## config.mk

```make
export PLATFORM = ihp-sg13g2
export DESIGN_NAME = gate_cmd_apply_flat
export DESIGN_NICKNAME = d
export VERILOG_FILES = /design/src/rtl/gate_cmd_apply_pkg.sv /design/src/rtl/gate_cmd_apply_if.sv /design/src/rtl/gate_cmd_apply_dead_time_leg.sv /design/src/rtl/gate_cmd_apply.sv /design/src/flat_wrapper.sv
export SDC_FILE = /design/constraint.sdc
export NUM_CORES = 1
export LEC_CHECK = 0
export BUFFER_PORTS_ARGS = -buffer_cell sg13g2_buf_2
export CAP_MARGIN = 40
export CORE_MARGIN = 30
export CORE_UTILIZATION = 45
export CTS_BUF_LIST = sg13g2_buf_2
export DETAILED_ROUTE_END_ITERATION = 10
export HOLD_SLACK_MARGIN = 0.15
export PLACE_DENSITY = 0.62
export SLEW_MARGIN = 5
export SYNTH_ARGS = -nofsm -noshare
export SYNTH_HDL_FRONTEND = slang
export SYNTH_SLANG_ARGS = --single-unit
```

## constraint.sdc

```tcl
create_clock -name clk -period 2 [get_ports clk]
set_clock_uncertainty 0.2 [all_clocks]
set_input_delay 0.1 -clock clk [delete_from_list [all_inputs] [get_ports clk]]
set_output_delay 0.1 -clock clk [all_outputs]
set_load 0.1 [all_outputs]
```

## src/rtl/gate_cmd_apply_pkg.sv

```systemverilog
// Shared command encodings, leg states and byte classification for the
// module-side gate command link.
package gate_cmd_apply_pkg;

  localparam int         CMD_FLAG_BIT = 7;
  localparam logic [7:0] CMD_DISABLE  = 8'h80;
  localparam logic [7:0] CMD_ENABLE   = 8'h81;

  typedef enum logic [1:0] {
    LEG_OFF   = 2'd0,
    LEG_DEAD  = 2'd1,
    LEG_ON_HI = 2'd2,
    LEG_ON_LO = 2'd3
  } leg_state_e;

  typedef enum logic [2:0] {
    BYTE_NONE,
    BYTE_PATTERN,
    BYTE_DISABLE,
    BYTE_ENABLE,
    BYTE_REJECT
  } byte_kind_e;

  function automatic byte_kind_e classify_byte(input logic       done,
                                               input logic       perr,
                                               input logic [7:0] data);
    if (!done)                   return BYTE_NONE;
    if (perr)                    return BYTE_REJECT;
    if (!data[CMD_FLAG_BIT])     return BYTE_PATTERN;
    if (data == CMD_DISABLE)     return BYTE_DISABLE;
    if (data == CMD_ENABLE)      return BYTE_ENABLE;
    return BYTE_REJECT;
  endfunction

endpackage

```

## src/rtl/gate_cmd_apply_if.sv

```systemverilog
// Byte stream from the per-module uart_rx into the gate command decoder.
interface gate_cmd_apply_if;
  logic [7:0] rx_data;
  logic       rx_done;
  logic       parity_error;

  modport master (output rx_data, rx_done, parity_error);
  modport slave  (input  rx_data, rx_done, parity_error);
endinterface

```

## src/rtl/gate_cmd_apply_dead_time_leg.sv

```systemverilog
// One half-bridge leg: never drives both gates, and holds both off for
// DEAD_CYCLES clocks before turning either gate on.
module dead_time_leg
  import gate_cmd_apply_pkg::*;
#(
  parameter int DEAD_CYCLES = 48
) (
  input  logic clk,
  input  logic reset,
  input  logic en,
  input  logic target,
  output logic hi,
  output logic lo
);

  localparam int CW = $clog2(DEAD_CYCLES + 1);

  leg_state_e    state_q;
  logic [CW-1:0] cnt_q;
  logic          tgt_q;
  logic          hi_q;
  logic          lo_q;

  // NOTE: sequential state uses <= so every register samples pre-edge values.
  always_ff @(posedge clk or posedge reset) begin
    if (reset) begin
      state_q <= LEG_OFF;
      cnt_q   <= '0;
      tgt_q   <= 1'b0;
      hi_q    <= 1'b0;
      lo_q    <= 1'b0;
    end else if (!en) begin
      state_q <= LEG_OFF;
      cnt_q   <= '0;
      hi_q    <= 1'b0;
      lo_q    <= 1'b0;
    end else begin
      case (state_q)
        LEG_OFF: begin
          state_q <= LEG_DEAD;
          tgt_q   <= target;
          cnt_q   <= '0;
        end
        LEG_DEAD: begin
          if (target != tgt_q) begin
            tgt_q <= target;
            cnt_q <= '0;
          end else if (cnt_q == CW'(DEAD_CYCLES - 1)) begin
            state_q <= target ? LEG_ON_HI : LEG_ON_LO;
            hi_q    <= target;
            lo_q    <= ~target;
          end else begin
            cnt_q <= cnt_q + CW'(1);
          end
        end
        LEG_ON_HI: begin
          if (!target) begin
            state_q <= LEG_DEAD;
            tgt_q   <= 1'b0;
            cnt_q   <= '0;
            hi_q    <= 1'b0;
          end
        end
        LEG_ON_LO: begin
          if (target) begin
            state_q <= LEG_DEAD;
            tgt_q   <= 1'b1;
            cnt_q   <= '0;
            lo_q    <= 1'b0;
          end
        end
        default: begin
          state_q <= LEG_OFF;
          hi_q    <= 1'b0;
          lo_q    <= 1'b0;
        end
      endcase
    end
  end

  assign hi = hi_q;
  assign lo = lo_q;

endmodule

```

## src/rtl/gate_cmd_apply.sv

```systemverilog
// Decodes link bytes into enable/pattern commands, applies the pending pattern
// on each synchronized shoot edge and guards the outputs with a watchdog.
module gate_cmd_apply
  import gate_cmd_apply_pkg::*;
#(
  parameter int NUM_LEGS    = 3,
  parameter int DEAD_CYCLES = 48,
  parameter int WDOG_CYCLES = 48000
) (
  input  logic                clk,
  input  logic                reset,
  gate_cmd_apply_if.slave     rx,
  input  logic                shoot_in,
  output logic [NUM_LEGS-1:0] gate_hi,
  output logic [NUM_LEGS-1:0] gate_lo,
  output logic                enabled,
  output logic                pending_valid,
  output logic                wdog_fault,
  output logic [7:0]          err_count
);

  localparam int WW = $clog2(WDOG_CYCLES + 1);

  logic [1:0]          shoot_sync_q;
  logic                shoot_prev_q;
  logic                enabled_q,  enabled_d;
  logic                fault_q,    fault_d;
  logic                pend_vld_q, pend_vld_d;
  logic                applied_q,  applied_d;
  logic [NUM_LEGS-1:0] pend_q,     pend_d;
  logic [NUM_LEGS-1:0] active_q,   active_d;
  logic [WW-1:0]       wdog_q,     wdog_d;
  logic [7:0]          err_q,      err_d;
  logic                shoot_edge;
  byte_kind_e          byte_kind;

  // NOTE: every always_comb output gets a default first so no latch is inferred.
  always_comb begin
    byte_kind  = classify_byte(rx.rx_done, rx.parity_error, rx.rx_data);
    shoot_edge = shoot_sync_q[1] & ~shoot_prev_q;
    enabled_d  = enabled_q;
    fault_d    = fault_q;
    pend_vld_d = pend_vld_q;
    applied_d  = applied_q;
    pend_d     = pend_q;
    active_d   = active_q;
    err_d      = err_q;
    wdog_d     = (!enabled_q || shoot_edge) ? '0 : wdog_q + WW'(1);

    if (shoot_edge && enabled_q && pend_vld_q) begin
      active_d   = pend_q;
      pend_vld_d = 1'b0;
      applied_d  = 1'b1;
    end
    // A pattern byte landing with the edge becomes the next pending pattern.
    if (byte_kind == BYTE_PATTERN) begin
      pend_d     = rx.rx_data[NUM_LEGS-1:0];
      pend_vld_d = 1'b1;
    end
    if (byte_kind == BYTE_REJECT && err_q != 8'hFF) err_d = err_q + 8'd1;

    if (enabled_q && !shoot_edge && wdog_q == WW'(WDOG_CYCLES - 1)) begin
      fault_d   = 1'b1;
      enabled_d = 1'b0;
    end
    if (byte_kind == BYTE_DISABLE) enabled_d = 1'b0;
    if (byte_kind == BYTE_ENABLE) begin
      enabled_d = 1'b1;
      fault_d   = 1'b0;
      wdog_d    = '0;
    end
    if (!enabled_d) applied_d = 1'b0;
  end

  always_ff @(posedge clk or posedge reset) begin
    if (reset) begin
      shoot_sync_q <= '0;
      shoot_prev_q <= 1'b0;
      enabled_q    <= 1'b0;
      fault_q      <= 1'b0;
      pend_vld_q   <= 1'b0;
      applied_q    <= 1'b0;
      pend_q       <= '0;
      active_q     <= '0;
      wdog_q       <= '0;
      err_q        <= '0;
    end else begin
      shoot_sync_q <= {shoot_sync_q[0], shoot_in};
      shoot_prev_q <= shoot_sync_q[1];
      enabled_q    <= enabled_d;
      fault_q      <= fault_d;
      pend_vld_q   <= pend_vld_d;
      applied_q    <= applied_d;
      pend_q       <= pend_d;
      active_q     <= active_d;
      wdog_q       <= wdog_d;
      err_q        <= err_d;
    end
  end

  // Legs follow next-state enable so a disable or fault drops gates on the same edge.
  for (genvar g = 0; g < NUM_LEGS; g++) begin : g_leg
    dead_time_leg #(.DEAD_CYCLES(DEAD_CYCLES)) u_leg (
      .clk    (clk),
      .reset  (reset),
      .en     (enabled_d & applied_d),
      .target (active_d[g]),
      .hi     (gate_hi[g]),
      .lo     (gate_lo[g])
    );
  end

  assign enabled       = enabled_q;
  assign pending_valid = pend_vld_q;
  assign wdog_fault    = fault_q;
  assign err_count     = err_q;

endmodule

```

## src/flat_wrapper.sv

```systemverilog
// flat-port wrapper written by rule: the top's interface ports become plain ports
module gate_cmd_apply_flat import gate_cmd_apply_pkg::*;
#(
  parameter int NUM_LEGS    = 3,
  parameter int DEAD_CYCLES = 48,
  parameter int WDOG_CYCLES = 48000
)
  (clk, reset, shoot_in, gate_hi, gate_lo, enabled, pending_valid, wdog_fault, err_count, rx_rx_data, rx_rx_done, rx_parity_error);
  gate_cmd_apply_if rx_i ();
  input  logic clk;
  input  logic reset;
  input  logic shoot_in;
  output logic [NUM_LEGS-1:0] gate_hi;
  output logic [NUM_LEGS-1:0] gate_lo;
  output logic enabled;
  output logic pending_valid;
  output logic wdog_fault;
  output logic [7:0] err_count;
  input wire logic [$bits(rx_i.rx_data)-1:0] rx_rx_data;
  input wire logic [$bits(rx_i.rx_done)-1:0] rx_rx_done;
  input wire logic [$bits(rx_i.parity_error)-1:0] rx_parity_error;
  assign rx_i.rx_data = rx_rx_data;
  assign rx_i.rx_done = rx_rx_done;
  assign rx_i.parity_error = rx_parity_error;
  gate_cmd_apply #(.NUM_LEGS(NUM_LEGS), .DEAD_CYCLES(DEAD_CYCLES), .WDOG_CYCLES(WDOG_CYCLES)) u_core (.clk(clk), .reset(reset), .rx(rx_i), .shoot_in(shoot_in), .gate_hi(gate_hi), .gate_lo(gate_lo), .enabled(enabled), .pending_valid(pending_valid), .wdog_fault(wdog_fault), .err_count(err_count));
endmodule
```

[After elaboration in Yosys (flattened, before gate mapping)]
Index checks and enable logic that the tools add are counted.
Operators by class
  add/subtract/negate cells: 5
  equality and inequality tests: 53
  muxes and demuxes: 114
  bitwise operators: 6
  reduce and logical (&&, ||, !) cells: 28
Operator list (count)
  $mux W6: 15
  $pmux W6 S4: 3
  $mux W1: 56
  $reduce_and A4 Y1: 12
  $ne A3 B3 Y1 const B: 13
  $mux W3: 11
  $mux W16: 2
  $mux W2: 15
  $pmux W2 S4: 3
  $add A6 B1 Y6 const B: 3
  $eq A6 B6 Y1 const B: 3
  $add A16 B1 Y16 const B: 1
  $eq A16 B16 Y1 const B: 1
  $eq A8 B8 Y1 const B: 2
  $eq A2 B2 Y1 const B: 6
  $ne A2 B2 Y1 const B: 6
  $ne A4 B4 Y1 const B: 3
  $pmux W1 S2: 6
  $pmux W1 S4: 3
  $ne A3 B2 Y1 const B: 3
  $reduce_and A3 Y1: 3
  $add A8 B1 Y8 const B: 1
  $ne A8 B8 Y1 const B: 1
  $eq A2 B1 Y1 const B: 3
  other kinds (13): 31
Word-level totals
  register bits after elaboration: 70
  input bits: 13
  output and inout bits: 17
  logic and storage cells: 231

[Depth between registers and ports, before layout]
Gate-level depths: netlist of the first run.
  depth in word-level cells: 23
  depth in mapped cells: 8
  depth with buffers taken out: 6

[Hierarchy]
From an unflattened synthesis of the first run, not the netlist that was laid out.
Unflattened totals
  cell total of the unflattened synthesis: 391
  area total of the unflattened synthesis: 6680.3 µm²
By module, submodules not included
  gate_cmd_apply: instances 1, cells an instance 160, area an instance 3124.4 µm², seq. area each 1812.6 µm²
  dead_time_leg (u_core.g_leg[1].u_leg): instances 1, cells an instance 82, area an instance 1240.9 µm², seq. area each 538.9 µm²
  dead_time_leg (u_core.g_leg[2].u_leg): instances 1, cells an instance 75, area an instance 1170.3 µm², seq. area each 538.9 µm²
  dead_time_leg (u_core.g_leg[0].u_leg): instances 1, cells an instance 74, area an instance 1144.8 µm², seq. area each 538.9 µm²

[Least setup slack after synthesis of the first run]
OpenSTA, ideal clock, no wires.
  kind: reg2reg
  start: register u_core.enabled_q, in the netlist u_core.enabled
  end: register u_core.g_leg[2].u_leg.cnt_q[3]
  setup time: 0.123 ns
  data arrival time: 1.495 ns
  data required time: 1.677 ns
  path slack: 0.182 ns
  stages on the path, launching flop included: 9
  buffers on the path: 2
  clock period less this slack: 1.818 ns
  cell sequence: dfrbpq_1 -> nand3b_1 -> buf_2 -> nor2_1 -> mux2_1 -> buf_2 -> mux2_1 -> o21ai_1 -> a21oi_1
On the way
  elaborated cells between the ends (all ways): 19
  those cells by class: eq/ne (4); mux (9); bitwise (1); reduce/logical (5)
RTL lines
  from (decl): line gate_cmd_apply.sv:26  | logic enabled_q, enabled_d;
  from (signal assigned): line gate_cmd_apply.sv:90  | enabled_q <= enabled_d;
  $logic_and A1 B1 Y1 * (2 in series): line gate_cmd_apply.sv:50  | if (shoot_edge && enabled_q && pend_vld_q) begin
  $mux W3 *: line gate_cmd_apply.sv:50
  named net u_core.g_leg[2].u_leg.target: line gate_cmd_apply_dead_time_leg.sv:11  | input logic target,
  $ne A1 B1 Y1: line gate_cmd_apply_dead_time_leg.sv:45  | if (target != tgt_q) begin
  $mux W6: line gate_cmd_apply_dead_time_leg.sv:45
  $pmux W6 S4: line gate_cmd_apply_dead_time_leg.sv:38  | case (state_q)
  $mux W6: line gate_cmd_apply_dead_time_leg.sv:32  | end else if (!en) begin
  to (signal assigned): line gate_cmd_apply_dead_time_leg.sv:53  | cnt_q <= cnt_q + CW'(1);
  to (decl): line gate_cmd_apply_dead_time_leg.sv:19  | logic [CW-1:0] cnt_q;
Mark *: on every way through the listed nets, which the timed path passes. The rest lies on a longest branch.
A chain may end at the register's enable or synchronous reset.

[Worst setup path after layout of the first run]
  start: input port rx_rx_data[1]
  end: register u_core.g_leg[2].u_leg.lo_q
On the way
  cells in the longest elaborated chain, start to end: 18
  elaborated cells between the ends (all ways): 30
  those cells by class: eq/ne (8); mux (20); bitwise (1); reduce/logical (1)
Ends and longest elaborated chain
  from (decl): line flat_wrapper.sv:19  | input wire logic [$bits(rx_i.rx_data)-1:0] rx_rx_data;
  $eq A8 B8 Y1: line gate_cmd_apply_pkg.sv:31  | if (data == CMD_ENABLE) return BYTE_ENABLE;
  $mux W1 (2 in series): line gate_cmd_apply_pkg.sv:31
  $mux W1: line gate_cmd_apply_pkg.sv:30  | if (data == CMD_DISABLE) return BYTE_DISABLE;
  $mux W1: line gate_cmd_apply_pkg.sv:29  | if (!data[CMD_FLAG_BIT]) return BYTE_PATTERN;
  $mux W1: line gate_cmd_apply_pkg.sv:28  | if (perr) return BYTE_REJECT;
  $mux W3: line gate_cmd_apply_pkg.sv:32  | return BYTE_REJECT;
  $mux W3 *: line gate_cmd_apply_pkg.sv:31
  $mux W3 *: line gate_cmd_apply_pkg.sv:30
  $mux W3 *: line gate_cmd_apply_pkg.sv:29
  $mux W3 *: line gate_cmd_apply_pkg.sv:28
  $eq A3 B2 Y1: line gate_cmd_apply.sv:66  | if (byte_kind == BYTE_DISABLE) enabled_d = 1'b0;
  $mux W1: line gate_cmd_apply.sv:66
  $mux W1 *: line gate_cmd_apply.sv:67  | if (byte_kind == BYTE_ENABLE) begin
  $mux W1: line gate_cmd_apply.sv:72  | if (!enabled_d) applied_d = 1'b0;
  $and A1 B1 Y1 *: line gate_cmd_apply.sv:106  | .en (enabled_d & applied_d),
  $ne A3 B3 Y1 (no source line) or $ne A3 B2 Y1 (tied branches)
  $reduce_and A4 Y1 (no source line)
  to (signal assigned): line gate_cmd_apply_dead_time_leg.sv:51  | lo_q <= ~target;
  to (decl): line gate_cmd_apply_dead_time_leg.sv:22  | logic lo_q;
Every way passes the cells marked *; elsewhere a longest branch is shown, timed or not. The select of a mux whose other input is x is not followed.

==> results.py, run 1 <==
metrics = {
    "cts": {
        "cts_root_buf": "buf_2",
        "clock_sink_count": 70,
        "cts_tree": "built",
        "worstSkewPairLatency_ns": 0.34,
        "tritoncts_buffer_count": 17,
        "depth_of_the_cts_h_tree": 4,
        "clk_pin_slew_worst_paths_ns": 0.06,
        "ctsLongestPathBuffers": 2,
    },
    "logic_synthesis": {
        "synth.area.top_cells": "dfrbpq_1, nor2_1, a21oi_1, o21ai_1, nand2_1",
        "yosysWarnings": 1,
        "yosysMostFrequentCell": "dfrbpq_1",
        "post_synth_instance_area_mm2": 0.00684,
        "syn-num-nets": 436,
        "postSynth.topFlopCell": "dfrbpq_1",
        "share_of_the_synthesized_area_in_the_top_cell_type": 0.502,
        "synth_top_cell_by_area": "dfrbpq_1",
        "synth_commonest_cells": "dfrbpq_1, nor2_1, a21oi_1",
        "post_synth_num_cell_types": 30,
        "postSynthAreaPerCell_um2": 16.2,
        "ys_ff_latch": 70,
        "synth_sequential_area_ratio": 0.502,
        "syn_inst": 423,
    },
    "power_and_ir_drop": {
        "power_switching_uw": 826,
        "power.internal_uw": 2420,
        "seq_power_share": 0.639,
        "power_leakage_uw": 0.463,
        "power.share.switching": 0.254,
        "max-vdd-ir-drop_mv": 7.97,
        "power-per-cell-area_mw_per_mm2": 405,
        "power.share.clock": 0.157,
        "share_comb_of_total_power": 0.203,
    },
    "placed_design": {
        "numPortBuffers": 29,
        "place.detailed.hpwl_um": 8540,
        "gp_congestion": 0.530,
    },
    "run_status": {
        "violations": "fanout limit",
        "result_of_the_run": "finished, violations left",
    },
    "timing": {
        "rsz0062_at_grt": "false",
        "period_share": 0.938,
        "fin_setup_tns_ns": 0,
        "period_minus_slack_ns": 1.88,
        "maxClockFrequency_mhz": 533,
        "relSlewSlack": 0.870,
        "fanout_violations": 1,
        "slew_viols_final": 0,
        "hold_violation_count_in_the_final_report": 0,
        "report.final.setup_viol": 0,
        "max_slew.worst_pin.slew_ns": 0.326,
    },
    "route": {
        "drt_first_iter_violations": 162,
        "drt-vias-per-instance": 6.03,
        "postRouteWirelength_um": 12300,
        "detail_route.wl_per_cell_um": 23.1,
        "postRouteAntennaNets": 0,
        "dr_total_vias": 3228,
        "detailedRoute.firstPassIterationCount": 4,
        "drc": 0,
    },
    "global_routing": {
        "grt_first_pass_wirelength_um": 20200,
        "grt_use_total": 0.0514,
        "gr-total-overflow": 0,
        "pin_count_of_the_biggest_net_entering_global_routing": 17,
        "initial_antenna_violation_count": 0,
        "number_of_global_route_vias_before_repair": 3367,
    },
    "floorplan": {
        "well_tap_count": 0,
        "fp.dieArea_mm2": 0.0336,
        "row_count": 32,
        "start_util": 0.460,
        "core_region_area_mm2": 0.0149,
        "floorplan.die.height_um": 183,
        "number_of_i_o_pins": 30,
        "dieWidth_um": 183,
    },
    "cells_and_area": {
        "syn2layout_area_growth_pct": 17.4,
        "antennaDiodeCount": 0,
        "finish.net_count": 540,
        "finish.utilization": 0.540,
        "filler_cell_count_in_the_final_layout": 848,
        "final_layout_size_suffix_gt1_frac": 0.0991,
    },
    "setup_path": {
        "r2r_cells": 7,
        "cp-start-kind": "input port",
        "worst_setup_path_end_kind": "register",
        "path_max_fanout": 8,
        "worstPathRequired_ns": 2.00,
        "worst-endpoint-arrival_ns": 1.87,
        "crit_type": "input port to register",
    },
    "run": {
        "max-cap-violations": 0,
    },
    "min_path": {
        "hold_crit_path_type": "register to register",
        "whs_path_depth": 2,
    },
}
## worst paths after layout
| check | start | end | slack, ns |
|---|---|---|---|
| hold reg to reg | u_core.g_leg[2].u_leg.hi | u_core.g_leg[2].u_leg.hi | 0.15 |
| setup reg to reg | u_core.wdog_q[1] | u_core.g_leg[2].u_leg.lo | 0.20 |
| setup / recovery | rx_rx_data[1] | u_core.g_leg[2].u_leg.lo | 0.12 |
| min in group asynchronous | reset | u_core.err_count[1] | 0.23 |
| hold / removal | u_core.g_leg[2].u_leg.hi | u_core.g_leg[2].u_leg.hi | 0.15 |
| max in group asynchronous | reset | u_core.g_leg[1].u_leg.cnt_q[3] | 0.82 |
## cells in the final DEF (no fill, tap or decap), drive strengths merged
| cell | instances |
|---|---|
| dlygate4sd3 | 43 |
| and3 | 4 |
| a21o | 6 |
| nand3b | 6 |
| or2 | 10 |
| or3 | 9 |
| nor4 | 8 |
| a22oi | 3 |
| a221oi | 9 |
| nor3 | 17 |
| nand3 | 15 |
| nor2 | 49 |
| nand4 | 8 |
| inv | 39 |
| nand2 | 30 |
| a21oi | 36 |
| nor2b | 10 |
| buf | 81 |
| nand2b | 14 |
| o21ai | 28 |
| or4 | 1 |
| xnor2 | 10 |
| xor2 | 12 |
| and2 | 7 |
| mux2 | 8 |
| and4 | 2 |
| dfrbpq | 70 |
## power groups by stage
stage / logic [µW] / registers [µW] / clock network (µW)
after floorplan: 165 / 2370 / 0
after global placement: 541 / 2110 / 0
after detailed placement: 549 / 2110 / 0
after CTS: 645 / 2080 / 526
after global routing: 697 / 2080 / 583
final: 661 / 2080 / 511
## through the flow
stage,worst slack [ns],total power (µW),instances,hold WS [ns],cell area [µm²]
CTS,0.0346,3250,533,0.150,8000
detailed placement,0.169,2660,463,-0.00882,7090
finish,0.124,3250,535,0.146,8020
global route,0.0382,3360,535,0.178,8020
floorplan,0.182,2530,423,-0.0678,6840
global placement,0.244,2650,463,-0.0152,7090
## worst max-delay path, cell delays in order
cell and delay, ns:
dlygate4sd3_1 0.36, buf_2 0.08, nor3_1 0.14, nand4_1 0.18, a21oi_1 0.12, dlygate4sd3_1 0.39, a22oi_1 0.08, buf_1 0.14
buf_1 0.18, a21oi_1 0.10
## cells by family after synthesis
kind of cell	count (synthesis)	share of synthesized area
AO/OA/AOI/OAI	82	0.120
XOR/XNOR	22	0.0467
buffers and inverters	51	0.0592
flip-flops	70	0.502
multiplexers	8	0.0212
AND/OR/NAND/NOR	190	0.251
## area by class of cell
type                            count  area, µm²  share of cell area
Sequential cell                    70       3430               0.428
Multi-Input combinational cell    302       3000               0.374
Timing Repair Buffer              107       1220               0.152
Inverter                           29        158              0.0197
Clock buffer                       17        154              0.0192
Clock inverter                     10       54.4             0.00678
## state kept, by name, summed over array words and instances (netlist names)
| name | cells |
|---|---|
| u_core.err_count | 8 |
| u_core.wdog_q | 16 |
| u_core.shoot_prev_q | 1 |
| u_core.wdog_fault | 1 |
| u_core.active_q | 3 |
| u_core.applied_q | 1 |
| u_core.g_leg.u_leg.hi | 3 |
| u_core.g_leg.u_leg.state_q | 6 |
| u_core.shoot_sync_q | 2 |
| u_core.g_leg.u_leg.cnt_q | 18 |
| u_core.pend_q | 3 |
| u_core.pending_valid | 1 |
| u_core.enabled | 1 |
| u_core.g_leg.u_leg.lo | 3 |
| u_core.g_leg.u_leg.tgt_q | 3 |
## routing by layer
layer   GRT usage  vias to the layer above  wire (µm)
Metal1          -                     1709          -
Metal3     0.0805                       45       5470
Metal5          0                        -          0
Metal2      0.131                     1474       6700
Metal4          0                        0        163
## repair_timing
item / CTS / global route
hold buffers: 43 / 1
gates resized for setup: 0 / 3
setup buffers: 0 / 2
endpoints found under the hold margin: 47 / 1
setup endpoints to repair: 0 / 26
(Power assumes the default switching activity.)
==> run 2, diff against run 1 <==
- clock period: 2 -> 2.15 ns (I/O delays scaled with it)
==> results.py, run 2 (synthesis results as in run 1) <==
metrics = {
    "cts": {
        "ctsLongestPathBuffers": 2,
        "count_of_cells_resized_by_post_cts_repair": 0,
        "tritoncts_buffer_count": 17,
        "clk_pin_slew_worst_paths_ns": 0.06,
        "worstSkewPairLatency_ns": 0.34,
        "cts_root_buf": "buf_2",
        "clock_sink_count": 70,
        "cts_tree": "built",
        "depth_of_the_cts_h_tree": 4,
    },
    "global_routing": {
        "initial_antenna_violation_count": 0,
        "grt_first_pass_wirelength_um": 20000,
        "number_of_global_route_vias_before_repair": 3267,
        "gr-total-overflow": 0,
        "grt_use_total": 0.0506,
        "pin_count_of_the_biggest_net_entering_global_routing": 17,
    },
    "setup_path": {
        "path_max_fanout": 8,
        "crit_type": "input port to register",
        "worst-endpoint-arrival_ns": 2.07,
        "cp-start-kind": "input port",
        "regToRegSetupSlack_ns": 0.28,
        "crit-reg2reg-launch": "u_core.wdog_q[0]",
        "worstPathRequired_ns": 2.14,
        "r2r_cells": 7,
        "crit_chain": "dlygate4sd3_1, buf_2, nor3_1, nand4_1, dlygate4sd3_1, a21oi_1, a22oi_1, buf_1, buf_1, nor3_1",
        "critPathSlowestCell": "dlygate4sd3_1",
        "reg2reg_to": "u_core.g_leg[0].u_leg.cnt_q[1]",
        "worst_setup_path_end_kind": "register",
        "critical_path.max_stage_delay_ns": 0.44,
    },
    "placed_design": {
        "place_area_mm2": 0.00706,
        "place.detailed.hpwl_um": 8580,
        "numPortBuffers": 29,
        "gp_congestion": 0.534,
    },
    "floorplan": {
        "fp.dieArea_mm2": 0.0336,
        "well_tap_count": 0,
        "number_of_i_o_pins": 30,
        "start_util": 0.460,
        "floorplan.die.height_um": 183,
        "dieWidth_um": 183,
        "row_count": 32,
        "core_region_area_mm2": 0.0149,
    },
    "cells_and_area": {
        "final_cell_area_mm2": 0.00795,
        "layout_commonest_cell": "dfrbpq_1",
        "filler_cell_count_in_the_final_layout": 855,
        "multi_input_combinational_cell_area_mm2": 0.00300,
        "final_layout_size_suffix_gt1_frac": 0.0966,
        "syn2layout_area_growth_pct": 16.3,
        "area.sequential_mm2": 0.00343,
        "antennaDiodeCount": 0,
        "mostFrequentLayoutCells": "dfrbpq_1, nor2_1, buf_2",
        "regMostFlops": "u_core.g_leg.u_leg.cnt_q",
        "finish.net_count": 533,
        "max_reg_flops": 18,
    },
    "timing": {
        "maxClockFrequency_mhz": 481,
        "period_minus_slack_ns": 2.08,
        "max_slew.worst_pin.slew_ns": 0.349,
        "slew_viols_final": 0,
        "report.final.setup_viol": 0,
        "rsz0062_at_grt": "false",
        "period_share": 0.967,
        "hold_violation_count_in_the_final_report": 0,
        "fanout_violations": 1,
        "fin_setup_tns_ns": 0,
        "relSlewSlack": 0.861,
    },
    "power_and_ir_drop": {
        "max-vdd-ir-drop_mv": 6.14,
        "power_leakage_uw": 0.466,
        "power-per-cell-area_mw_per_mm2": 378,
        "power.internal_uw": 2250,
        "seq_power_share": 0.643,
        "power_switching_uw": 755,
        "share_comb_of_total_power": 0.201,
        "power.share.switching": 0.251,
        "power.share.clock": 0.156,
    },
    "route": {
        "drt_first_iter_violations": 151,
        "dr_wl_metal4_um": 138,
        "detail_route.wl_per_cell_um": 23.1,
        "detailedRoute.firstPassIterationCount": 4,
        "postRouteWirelength_um": 12200,
        "length_of_routed_metal3_wiring_um": 5380,
        "dr_total_vias": 3201,
        "metal2Wirelength_um": 6690,
        "drt-vias-per-instance": 6.06,
        "drc": 0,
        "postRouteAntennaNets": 0,
    },
    "min_path": {
        "whs_path_depth": 2,
        "timing.hold.worst_endpoint": "u_core.g_leg[2].u_leg.cnt_q[3]",
        "hold_crit_path_type": "register to register",
        "hold_path_startpoint": "u_core.g_leg[2].u_leg.cnt_q[3]",
    },
    "run_status": {
        "result_of_the_run": "finished, violations left",
        "violations": "fanout limit",
    },
    "run": {
        "max-cap-violations": 0,
    },
}
-- run 2: cell types whose count changed in the layout (fill, tap and decap cells not counted) --
cell,before,now
buf_1,34,29
dfrbpq_1,68,70
dfrbpq_2,2,0
dlygate4sd3_1,43,41
-- run 2: per-stage QoR --
step                setup WS, ns  std cells  total power [µW]  hold WS (ns)  utilization
finish                    0.0716        528              3000         0.146        0.535
CTS                       0.0102        525              3020         0.150        0.533
floorplan                  0.332        423              2360       -0.0603            -
detailed placement         0.258        458              2470       -0.0117        0.475
global route             0.00714        528              3120         0.175        0.535
global placement           0.339        458              2470       -0.0116        0.475
-- run 2: critical path, delay by kind of cell --
family / cells / cell delay (ns)
and+or+nand+nor: 3 / 0.41
buffers and inverters: 5 / 1.25
AOI/OAI and AO/OA: 2 / 0.30
-- run 2: power groups by stage --
stage               sequential (µW)  combinational [µW]  clock [µW]
finish                         1930                 605         468
global route                   1940                 640         545
CTS                            1930                 605         488
detailed placement             1970                 509           0
global placement               1960                 503           0
floorplan                      2200                 153           0
-- run 2: worst max path at each step --
stage | from | end | slack, ns | cells past startpoint
4_1_cts | rx_rx_data[1] | u_core.g_leg[0].u_leg.cnt_q[1] | 0.01 | 10
3_3_place_gp | u_core.wdog_q[0] | u_core.g_leg[0].u_leg.cnt_q[1] | 0.34 | 7
2_1_floorplan | u_core.enabled | u_core.g_leg[2].u_leg.cnt_q[3] | 0.33 | 8
5_1_grt | rx_rx_data[1] | u_core.g_leg[0].u_leg.cnt_q[1] | 0.007 | 10
3_5_place_dp | u_core.wdog_q[0] | u_core.g_leg[0].u_leg.cnt_q[3] | 0.26 | 7
6_report | rx_rx_data[1] | u_core.g_leg[0].u_leg.cnt_q[1] | 0.07 | 10
-- run 2: layout make-up --
cell class / instances / share of cell area
sequential: 70 / 0.431
multi-input combinational: 302 / 0.378
timing repair buffer: 100 / 0.145
inverter: 29 / 0.0199
clock buffer: 17 / 0.0194
clock inverter: 10 / 0.00685
-- run 2: timing repair --
action / CTS / global route
hold buffers: 40 / 2
endpoints found under the setup margin: 0 / 21
hold endpoints to repair: 49 / 1
setup buffers: 0 / 2
-- run 2: per-layer routing --
layer   track usage  up-vias  part of all wire
Metal3       0.0803       49              0.44
Metal5            0        -                 0
Metal4            0        0             0.011
Metal2        0.127     1457              0.55
Metal1            -     1695                 -
